--- config.mk ---
export PLATFORM = ihp-sg13g2
export DESIGN_NAME = bcd_digit_serial_adder
export DESIGN_NICKNAME = d
export VERILOG_FILES = /design/src/rtl/bcd_pkg.sv /design/src/rtl/bcd_digit_add.sv /design/src/rtl/bcd_digit_serial_adder.sv
export SDC_FILE = /design/constraint.sdc
export NUM_CORES = 1
export LEC_CHECK = 0
export ABC_AREA = 1
export BUFFER_PORTS_ARGS = -buffer_cell sg13g2_buf_1
export CORE_MARGIN = 25
export CORE_UTILIZATION = 45
export DETAILED_ROUTE_END_ITERATION = 7
export PLACE_DENSITY = 0.79
export SLEW_MARGIN = 20
export SYNTH_ARGS = -nofsm -noshare
export SYNTH_HDL_FRONTEND = slang
export SYNTH_HIERARCHICAL = 1
export SYNTH_SLANG_ARGS = --single-unit
export TNS_END_PERCENT = 50
--- constraint.sdc ---
create_clock -name clk -period 1.3 [get_ports clk]
set_input_delay 0.26 -clock clk [delete_from_list [all_inputs] [get_ports clk]]
set_output_delay 0.26 -clock clk [all_outputs]
set_load 0.05 [all_outputs]
--- src/rtl/bcd_pkg.sv ---
// Shared BCD definitions: digit limits, raw digit-sum width and the serial adder state encoding.
package bcd_pkg;

    localparam logic [3:0] BCD_MAX   = 4'd9;
    localparam int         BCD_SUM_W = 5;

    typedef enum logic [1:0] {
        IDLE = 2'd0,
        RUN  = 2'd1,
        DONE = 2'd2
    } state_t;

endpackage

--- src/rtl/bcd_digit_add.sv ---
// Single BCD digit binary adder: raw 5-bit sum {cout, v} plus the decimal-carry flag z.
module bcd_digit_add
    import bcd_pkg::*;
(
    input  logic [3:0] a,
    input  logic [3:0] b,
    input  logic       cin,
    output logic       cout,
    output logic [3:0] v,
    output logic       z
);

    logic [BCD_SUM_W-1:0] sum;

    // Invalid digits still add arithmetically; 15 + 15 + 1 = 31 always fits in five bits.
    assign sum  = {1'b0, a} + {1'b0, b} + {{(BCD_SUM_W-1){1'b0}}, cin};
    assign cout = sum[4];
    assign v    = sum[3:0];
    assign z    = (sum > {1'b0, BCD_MAX});

endmodule

--- src/rtl/bcd_digit_serial_adder.sv ---
// Digit-serial BCD adder front end: one digit per step, LSD first, with a valid/ready
// digit output stream and a done pulse carrying the final decimal carry.
module bcd_digit_serial_adder
    import bcd_pkg::*;
#(
    parameter  int NDIGITS = 4,
    localparam int IDX_W   = (NDIGITS > 1) ? $clog2(NDIGITS) : 1
) (
    input  logic                   clk,
    input  logic                   rst,
    input  logic                   start,
    input  logic [4*NDIGITS-1:0]   a_bcd,
    input  logic [4*NDIGITS-1:0]   b_bcd,
    input  logic                   cin,
    input  logic                   out_ready,
    output logic                   busy,
    output logic                   digit_vld,
    output logic [IDX_W-1:0]       digit_idx,
    output logic                   cout,
    output logic [3:0]             v,
    output logic                   z,
    output logic                   done,
    output logic                   carry_out,
    output logic                   err
);

    localparam logic [IDX_W-1:0] LAST_IDX = IDX_W'(NDIGITS - 1);

    state_t               state;
    state_t               next_state;
    logic [4*NDIGITS-1:0] a_sh;
    logic [4*NDIGITS-1:0] b_sh;
    logic                 carry_r;
    logic                 stepping;
    logic [IDX_W-1:0]     idx;
    logic                 sum_cout;
    logic [3:0]           sum_v;
    logic                 sum_z;
    logic                 step;
    logic                 accept;
    logic                 bad_digit;

    bcd_digit_add u_digit_add (
        .a    (a_sh[3:0]),
        .b    (b_sh[3:0]),
        .cin  (carry_r),
        .cout (sum_cout),
        .v    (sum_v),
        .z    (sum_z)
    );

    // A new digit may be computed whenever the output slot is empty or being drained.
    assign accept = digit_vld && out_ready;
    assign step   = (state == RUN) && stepping && (!digit_vld || out_ready);
    assign busy   = (state != IDLE);

    always_comb begin
        bad_digit = 1'b0;
        for (int i = 0; i < NDIGITS; i++) begin
            if (a_bcd[4*i +: 4] > BCD_MAX || b_bcd[4*i +: 4] > BCD_MAX) begin
                bad_digit = 1'b1;
            end
        end
    end

    always_ff @(posedge clk or posedge rst) begin
        if (rst) begin
            state <= IDLE;
        end else begin
            state <= next_state;
        end
    end

    always_comb begin
        next_state = state;
        case (state)
            IDLE:    if (start) next_state = RUN;
            RUN:     if (accept && !stepping) next_state = DONE;
            DONE:    next_state = IDLE;
            default: next_state = IDLE;
        endcase
    end

    // stepping drops after the last digit is computed; the FSM then only waits for its acceptance.
    always_ff @(posedge clk or posedge rst) begin
        if (rst) begin
            a_sh      <= '0;
            b_sh      <= '0;
            carry_r   <= 1'b0;
            stepping  <= 1'b0;
            idx       <= '0;
            digit_vld <= 1'b0;
            digit_idx <= '0;
            cout      <= 1'b0;
            v         <= 4'd0;
            z         <= 1'b0;
            done      <= 1'b0;
            carry_out <= 1'b0;
            err       <= 1'b0;
        end else begin
            done <= 1'b0;
            case (state)
                IDLE: begin
                    if (start) begin
                        a_sh      <= a_bcd;
                        b_sh      <= b_bcd;
                        carry_r   <= cin;
                        idx       <= '0;
                        stepping  <= 1'b1;
                        err       <= bad_digit;
                        carry_out <= 1'b0;
                    end
                end
                RUN: begin
                    if (step) begin
                        cout      <= sum_cout;
                        v         <= sum_v;
                        z         <= sum_z;
                        carry_r   <= sum_z;
                        digit_idx <= idx;
                        digit_vld <= 1'b1;
                        a_sh      <= a_sh >> 4;
                        b_sh      <= b_sh >> 4;
                        if (idx == LAST_IDX) begin
                            stepping <= 1'b0;
                        end else begin
                            idx <= idx + IDX_W'(1);
                        end
                    end else if (accept) begin
                        digit_vld <= 1'b0;
                        if (!stepping) begin
                            done      <= 1'b1;
                            carry_out <= carry_r;
                        end
                    end
                end
                default: ;
            endcase
        end
    end

endmodule

Word level (Yosys, flattened, before mapping)
Cells that the tools add are included.

Register bits after elaboration: 50. Latch bits: 0. Memory bits (writable): 0. ROM bits: 0. Input bits: 37. Output and inout port bits: 13. Word-level logic and storage cells: 94. Memories: 0.

Add/subtract/negate cells: 3. $mul: 0. Div/mod/pow operators: 0. Order comparisons: 9. Equality and inequality tests: 10. Shift-type cells: 0. Mux-type cells: 35. Bitwise logic cells: 0. Reductions and logical operators: 23.

Operators by type and width (number): $mux W16 (4); $pmux W16 S2 (2); $gt A4 B4 Y1 const B (8); $mux W1 (19); $ne A2 B2 Y1 const B (6); $mux W2 (5); $pmux W2 S2 (2); $reduce_and A2 Y1 (4); $reduce_and A4 Y1 (2); $pmux W1 S2 (3); $reduce_bool A2 Y1 (3); $add A4 B4 Y5 (1); $add A5 B1 Y5 (1); $gt A5 B4 Y1 const B (1); $logic_or A1 B1 Y1 (5); $reduce_and A5 Y1 (1); $logic_and A1 B1 Y1 (4); $ne A2 B1 Y1 const B (2); $reduce_and A3 Y1 (1); $add A2 B1 Y2 const B (1); $eq A2 B1 Y1 const B (1); $eq A2 B2 Y1 const B (1); $logic_not A1 Y1 (2); $logic_not A2 Y1 (1).

Logic depth before layout (Yosys ltp)
Gate-level depths: netlist of the first run.

Word-level depth: 6. Gate-level depth with buffers: 14.

Hierarchy
The synthesis of the first run kept the hierarchy.

By module, submodules not included: bcd_digit_serial_adder (instances 1, cells each 273, area an instance 4269.3 um^2, sequential area each 2449.4 um^2); bcd_digit_add (instances 1, cells each 30, area an instance 293.9 um^2, sequential area each 0.0 um^2).

Least setup slack after synthesis of the first run
OpenSTA, ideal clock, no wires.

Kind: flip-flop to flip-flop. From: register carry_r. To: register carry_r. Library setup time: 0.125 ns. Arrival time: 0.904 ns. Required time: 1.175 ns. Slack: 0.271 ns. Stages on the path, launching flop included: 14. Path buffers: 0. Period minus slack after synthesis: 1.029 ns. Cells stage by stage: dfrbpq_1 -> inv_2 -> o21ai_1 -> nand2_2 -> nand2_2 -> nand2_2 -> nand2_2 -> nand2_2 -> nand3_1 -> nand2_2 -> inv_1 -> nand2_1 -> o21ai_1 -> a21oi_1.

Longest elaborated chain between the ends: 4.

Ends and longest elaborated chain: start, declared (line bcd_digit_serial_adder.sv:33) `logic carry_r;`; start signal, assigned (line bcd_digit_serial_adder.sv:107) `carry_r <= cin;`; start signal, assigned (line bcd_digit_serial_adder.sv:119) `carry_r <= sum_z;`; $add A5 B1 Y5 (line bcd_digit_add.sv:16) `assign sum = {1'b0, a} + {1'b0, b} + {{(BCD_SUM_W-1){1'b0}}, cin};`; $gt A5 B4 Y1 (line bcd_digit_add.sv:19) `assign z = (sum > {1'b0, BCD_MAX});`; named net sum_z (line bcd_digit_serial_adder.sv:38) `logic sum_z;`; $mux W1 (line bcd_digit_serial_adder.sv:115) `if (step) begin`; $pmux W1 S2 (line bcd_digit_serial_adder.sv:102) `case (state)`.

The timed path passes the listed nets, and every way through them passes these cells. The select of a mux whose other input is x is not followed. A chain may end at the register's enable or synchronous reset.

Worst setup path in the final report of the first run
From: register state[0]. To: register carry_out.

Longest elaborated chain between the ends: 5. Elaborated cells on any way between the ends: 11.

Ends and longest elaborated chain: start, declared (line bcd_digit_serial_adder.sv:29) `state_t state;`; start signal, assigned (line bcd_digit_serial_adder.sv:70) `state <= next_state;`; $eq A2 B1 Y1 (line bcd_digit_serial_adder.sv:54, bcd_digit_serial_adder.sv:102); $logic_and A1 B1 Y1 (2 in a row) (line bcd_digit_serial_adder.sv:54) `assign step = (state == RUN) && stepping && (!digit_vld || out_ready);`; $ne A2 B2 Y1 (no line); $reduce_and A5 Y1 (no line); end signal, assigned (line bcd_digit_serial_adder.sv:133) `carry_out <= carry_r;`; end, declared (line bcd_digit_serial_adder.sv:23) `output logic carry_out,`.

Parallel ways exist; a longest one is shown, timed or not.

==> results of run 1 <==
-- power groups by stage --
stage / registers (mW) / clock network (mW) / logic (mW)
2_1_floorplan: 3.56 / 0 / 1.82
3_3_place_gp: 3.35 / 0 / 2.58
3_5_place_dp: 3.36 / 0 / 2.67
4_1_cts: 3.33 / 0.628 / 2.68
5_1_grt: 3.38 / 0.684 / 3.01
6_report: 3.33 / 0.610 / 2.66
-- placed cells by master, fill, tap and decap left out, drive strengths merged --
| cell type | synthesis | layout |
|---|---|---|
| nand3 | 7 | 7 |
| xnor2 | 2 | 2 |
| nand2 | 49 | 49 |
| dfrbpq | 50 | 50 |
| buf | 14 | 91 |
| mux2 | 5 | 5 |
| nor2 | 49 | 49 |
| o21ai | 35 | 35 |
| nor2b | 6 | 6 |
| inv | 40 | 46 |
| nor3 | 2 | 2 |
| xor2 | 3 | 3 |
| nand2b | 2 | 2 |
| a21oi | 36 | 36 |
| and2 | 3 | 3 |
-- per-stage QoR --
step                hold WS (ns)  util [%]  cell area [µm²]  setup slack [ns]
floorplan                  0.273         -             4570             0.271
global placement           0.280      51.7             5070             0.176
detailed placement         0.282      51.7             5070             0.144
CTS                        0.175      53.3             5230             0.145
global route               0.178      53.3             5230            0.0312
finish                     0.181      53.3             5230             0.144
-- cell type report --
class | count | area share, %
Timing Repair Buffer | 82 | 12.7
Sequential cell | 50 | 46.8
Clock inverter | 6 | 0.624
Clock buffer | 9 | 2.50
Inverter | 40 | 4.26
Multi-Input combinational cell | 199 | 33.2
-- logic make-up after synthesis --
family | after synthesis
AO/OA/AOI/OAI | 71
XOR/XNOR | 5
buffers and inverters | 54
flip-flops | 50
multiplexers | 5
AND/OR/NAND/NOR | 118
-- flip-flops by register name (all words and copies together) (netlist names) --
signal and cells:
cout 1, v 4, done 1, idx 2
a_sh 16, z 1, digit_idx 2, carry_out 1
state 2, stepping 1, b_sh 16, carry_r 1
digit_vld 1, err 1
-- worst paths after layout --
path,from,endpoint,cells after the start
max reg2reg,state[0],carry_out,6
max,state[0],carry_out,6
min in group asynchronous,rst,b_sh[0],2
max in group asynchronous,rst,v[2],4
min reg2reg,digit_idx[1],digit_idx[1],2
min,b_bcd[12],b_sh[12],3
-- critical path, cell delays in order (launching register included) --
cell and delay (ns):
dfrbpq_1 0.19, nor2b_1 0.19, buf_1 0.13, buf_1 0.14, buf_1 0.17, a21oi_1 0.11, o21ai_1 0.10
-- routing by layer --
| metal | global-route usage (%) | routed length, µm | vias to the layer above |
|---|---|---|---|
| Metal1 | - | - | 1161 |
| Metal5 | 0 | 0 | - |
| Metal4 | 0 | 27 | 0 |
| Metal3 | 9.14 | 4000 | 12 |
| Metal2 | 12.1 | 4100 | 892 |
==> results.md, run 1 <==
* Vias at 2065
* # placed instances at 371
* Post-CTS setup repair buffer count at 0
* Final period util at 88.9%
* CP Max Fanout at 7
* # hold bufs at CTS at 0
* GRT Overall Usage at 5.23%
* Clock Sinks at 50
* Setup slack, reg-to-reg at 0.14 ns
* Mapped Area at 4560 µm²
* Initial antenna violation count at 0
* Die ar. at 22700 µm²
* Final routed DRC violation total at 0
* Worst Path Required at 1.41 ns
* Deepest clock path buffer count at 2
* Setup TNS at 0 ns
* Compound-Gate Fraction of Synth Area at 14.1%
* N_taps at 0
* Worst-Margin Slew at 0.247 ns
* Area of the multi-input gates at 1740 µm²
* First-pass GRT wire length at 13000 µm
* GPL Wtd Cong at 0.521
* Crit path kind: flip-flop to flip-flop
* Setup crit start kind: flip-flop
* Max cap viols at 0
* Vias in the first global route at 2147
* Leak pwr at 305 nW
* Setup-failing EPs final at 0
* Core box area at 9810 µm²
* Area grow syn2layout at 14.7%
* Dominant synthesized flop cell: dfrbpq_1
* Status: finished, final reports clean
* Largest family of logic cells by synthesized area: simple AND/OR/NAND/NOR gates
* # resized after CTS at 0
* Horiz. Die Dim at 151 µm
* Commonest cells in the netlist: 50 x dfrbpq_1, 48 x nor2_1, 40 x nand2_1
* Hold Crit Class: input port to flip-flop
* Starting DRT DRC Count at 101
* Worst skew pair latency at 0.23 ns
* CTS tree: done
* Post-DP HPWL at 6670 µm
* Reg area at 2450 µm²
* Final std cells w/o fill at 386
* Pre-antenna DRT Iters at 4
* CTS Buf Count at 9
* Share of cells above drive strength 1 at 7.51%
* Routed Antenna Nets at 0
* Net Switching at 2.16 mW
* Mean area per synthesized cell at 15.1 µm²
* Post-Syn Instances at 303
* Gr ovfl total at 0
* H-tree lvl count at 3
* Routed wire length per instance at 21.1 µm
* Syn Nets at 340
* Routed wire length at 8130 µm
* Sequential area share after synthesis at 53.7%
* Logic pwr share at 40.3%
* Synth cell types at 19
* Arr. time, crit path at 1.27 ns
* Cell Int Power at 4.43 mW
* Synth top area share at 53.7%
* Max-fanout violation count at 0
* Register share of total power at 50.5%
* Die span in y at 151 µm
* Rel. slew slack at 90.1%
* IO Port Bufs at 49
* Root Buffer: buf_4
* Fmax at 865 MHz
* Power Density at 1260 nW/µm²
* Rows at 26
* Simple-gate share of the synthesized area at 20.4%
* Synth Register Bits at 50
* Final hold violations at 0
* Most numerous cell in the Yosys netlist: dfrbpq_1
* Max Slew Vio Count at 0
* Number of top-level pins at 50
* CP endpoint kind: flip-flop
* Mux share of post-synthesis cell area at 1.99%
* Clk network pwr share at 9.3%
* Layout fillers at 584
* Clk pin slew, worst setup/hold paths at 0.05 ns
* Initial Util at 46.5%
* Vias per cell at 5.35
* Pwr Total at 6.59 mW
* Sw Share at 32.8%
* ANT cells at 0
* Min cycle time layout at 1.16 ns
* Largest net degree at the start of global routing at 9
* Leading area contributor after synthesis: dfrbpq_1
* Setup Skew at 0.00483 ns
* XOR/XNOR Fraction of Synth Area at 1.59%
* Post-layout net count at 419
* VDD IR-drop max at 12.6 mV
* Synth top area cells: dfrbpq_1 54%, nor2_1 7.6%, a21oi_1 7.2%
* RSZ-0062 raised after global routing: no
* Synth warn at 4
Power figures use the tool's default switching activity.
==> inputs of run 2 (changes only) <==
--- a/config.mk
+++ b/config.mk
@@ -6,11 +6,12 @@
 export NUM_CORES = 1
 export LEC_CHECK = 0
 export ABC_AREA = 1
-export BUFFER_PORTS_ARGS = -buffer_cell sg13g2_buf_1
 export CORE_MARGIN = 25
 export CORE_UTILIZATION = 45
+export CTS_BUF_LIST = sg13g2_buf_16
 export DETAILED_ROUTE_END_ITERATION = 7
-export PLACE_DENSITY = 0.79
+export DONT_BUFFER_PORTS = 1
+export PLACE_DENSITY = 0.72
 export SLEW_MARGIN = 20
 export SYNTH_ARGS = -nofsm -noshare
 export SYNTH_HDL_FRONTEND = slang
==> run 2 against run 1 <==
  * Sequential power up 7.8%
  * Flip-flop and latch count unchanged
  * Routed wire length down 1.3%
  * Clock skew down 0.0029 ns
  * Via count down 8.5%
  * Final cell count down 13%
  * Largest cell class unchanged
==> results.md, run 2 (synthesis results as in run 1) <==
* Vias in the first global route at 1994 (was 2147)
* GRT Overall Usage at 5.18% (was 5.23%)
* Crit path launch: a_sh[0] (was state[0])
* H-tree lvl count at 3 (unchanged)
* Placed Area at 4660 µm² (was 5070 µm²)
* Arr. time, crit path at 1.18 ns (was 1.27 ns)
* Setup TNS at 0 ns (unchanged)
* Final std cells w/o fill at 337 (was 386)
* Final routed DRC violation total at 0 (unchanged)
* CTS Buf Count at 9 (unchanged)
* Setup Skew at 0.00191 ns (was 0.00483 ns)
* Starting DRT DRC Count at 82 (was 101)
* CTS tree: done (unchanged)
* Top flop regs: a_sh (16), b_sh (16), v (4) (unchanged)
* Commonest non-fill, non-tap cells in the layout: 50 x dfrbpq_1, 48 x nor2_1, 43 x inv_1 (was 75 x buf_1, 50 x dfrbpq_1, 48 x nor2_1)
* Number of top-level pins at 50 (unchanged)
* Logic pwr share at 29.9% (was 40.3%)
* Rel. slew slack at 89.6% (was 90.1%)
* Area of the multi-input gates at 1740 µm² (unchanged)
* Core box area at 9810 µm² (unchanged)
* Max Slew Vio Count at 0 (unchanged)
* Max-fanout violation count at 0 (unchanged)
* Setup-failing EPs final at 0 (unchanged)
* Routed wire length per instance at 23.8 µm (was 21.1 µm)
* Status: finished, final reports clean (unchanged)
* Deepest clock path buffer count at 2 (unchanged)
* Horiz. Die Dim at 151 µm (unchanged)
* Setup crit start kind: flip-flop (unchanged)
* Crit path kind: flip-flop to flip-flop (unchanged)
* Hold slack final at 0.198 ns (was 0.181 ns)
* Capturing point of the worst reg2reg path: carry_r (was carry_out)
* # resized after CTS at 0 (unchanged)
* Max cap viols at 0 (unchanged)
* Worst Path Required at 1.34 ns (was 1.41 ns)
* ANT cells at 0 (unchanged)
* Routed wire length at 8030 µm (was 8130 µm)
* Final period util at 87.8% (was 88.9%)
* RSZ-0062 raised after global routing: no (unchanged)
* Worst-Margin Slew at 0.260 ns (was 0.247 ns)
* Area of all placed cells without fillers at 5100 µm² (was 5230 µm²)
* Layout fillers at 556 (was 584)
* Pre-antenna DRT Iters at 4 (unchanged)
* Largest net degree at the start of global routing at 9 (unchanged)
* N_taps at 0 (unchanged)
* Setup slack, reg-to-reg at 0.16 ns (was 0.14 ns)
* Power Density at 1420 nW/µm² (was 1260 nW/µm²)
* Most common cell after layout, fill and taps aside: dfrbpq_1 (was buf_1)
* CP Max Fanout at 3 (was 7)
* R2r startpoint: a_sh[0] (was state[0])
* Fmax at 876 MHz (was 865 MHz)
* Worst skew pair latency at 0.16 ns (was 0.23 ns)
* Initial Util at 46.5% (unchanged)
* Initial antenna violation count at 0 (unchanged)
* # placed instances at 322 (was 371)
* Hold Crit Class: input port to flip-flop (unchanged)
* # hold bufs at CTS at 0 (unchanged)
* Hold Path Stages at 2 (was 3)
* Clock Sinks at 50 (unchanged)
* R2R depth at 13 (was 6)
* Cell Int Power at 5.01 mW (was 4.43 mW)
* Min cycle time layout at 1.14 ns (was 1.16 ns)
* Leak pwr at 326 nW (was 305 nW)
* Final setup margin at 0.159 ns (was 0.144 ns)
* Routed Antenna Nets at 0 (unchanged)
* GPL Wtd Cong at 0.528 (was 0.521)
* Post-DP HPWL at 6420 µm (was 6670 µm)
* Register share of total power at 49.6% (was 50.5%)
* Root Buffer: buf_16 (was buf_4)
* Die span in y at 151 µm (unchanged)
* Reg area at 2450 µm² (unchanged)
* Sw Share at 30.9% (was 32.8%)
* Clk pin slew, worst setup/hold paths at 0.02 ns (was 0.05 ns)
* Post-CTS setup repair buffer count at 0 (unchanged)
* Rows at 26 (unchanged)
* Place WS at 0.152 ns (was 0.144 ns)
* Final hold violations at 0 (unchanged)
* IO Port Bufs at 0 (was 49)
* Vias per cell at 5.61 (was 5.35)
* VDD IR-drop max at 9.97 mV (was 12.6 mV)
* Crit path to: carry_r (was carry_out)
* CP endpoint kind: flip-flop (unchanged)
* Share of cells above drive strength 1 at 8.61% (was 7.51%)
* First-pass GRT wire length at 12500 µm (was 13000 µm)
* Gr ovfl total at 0 (unchanged)
* Clk network pwr share at 20.5% (was 9.3%)
* Net Switching at 2.24 mW (was 2.16 mW)
* Vias at 1890 (was 2065)
* Die ar. at 22700 µm² (unchanged)
* Post-layout net count at 370 (was 419)
* Area grow syn2layout at 11.8% (was 14.7%)
run 2: metal layers:
metal	GRT usage, %	vias to the layer above	routed length [µm]
Metal4	0	0	89
Metal2	12.7	815	4090
Metal3	8.53	16	3850
Metal1	-	1059	-
Metal5	0	-	0
run 2: worst min path at each step:
stage,startpoint,to,slack [ns]
after global placement,a_sh[8],a_sh[8],0.29
after CTS,a_bcd[12],a_sh[12],0.18
final,a_bcd[14],a_sh[14],0.20
after floorplan,b_sh[15],b_sh[15],0.27
after detailed placement,a_sh[14],a_sh[14],0.29
after global routing,b_bcd[14],b_sh[14],0.19
run 2: final cells by class:
type                       count  share of cell area, %
inverter                      40                   4.37
sequential                    50                   48.0
clock buffer                   9                   8.00
timing repair buffer          33                   4.94
multi-input combinational    199                   34.0
clock inverter                 6                  0.640
run 2: through the flow:
stage               total power, mW  utilization, %
floorplan                      5.38               -
global placement               5.71            47.5
detailed placement             5.78            47.5
CTS                            7.30            52.0
global route                   7.69            52.0
finish                         7.25            52.0
run 2: power groups by stage:
stage	Combinational [mW]	Sequential, mW	Clock (mW)
2_1_floorplan	1.82	3.56	0
3_3_place_gp	2.10	3.61	0
3_5_place_dp	2.15	3.63	0
4_1_cts	2.18	3.62	1.51
5_1_grt	2.46	3.66	1.56
6_report	2.17	3.59	1.49
run 2: worst max-delay path: stages (launching register included):
cell and delay (ns):
dfrbpq_1 0.21, nor2_2 0.05, o21ai_1 0.14, nand2_2 0.08
nand2_2 0.05, nand2_2 0.05, nand2_2 0.04, nand2_2 0.06
nand3_1 0.06, nand2_2 0.04, inv_1 0.05, nand2_1 0.06
o21ai_1 0.05, a21oi_1 0.08
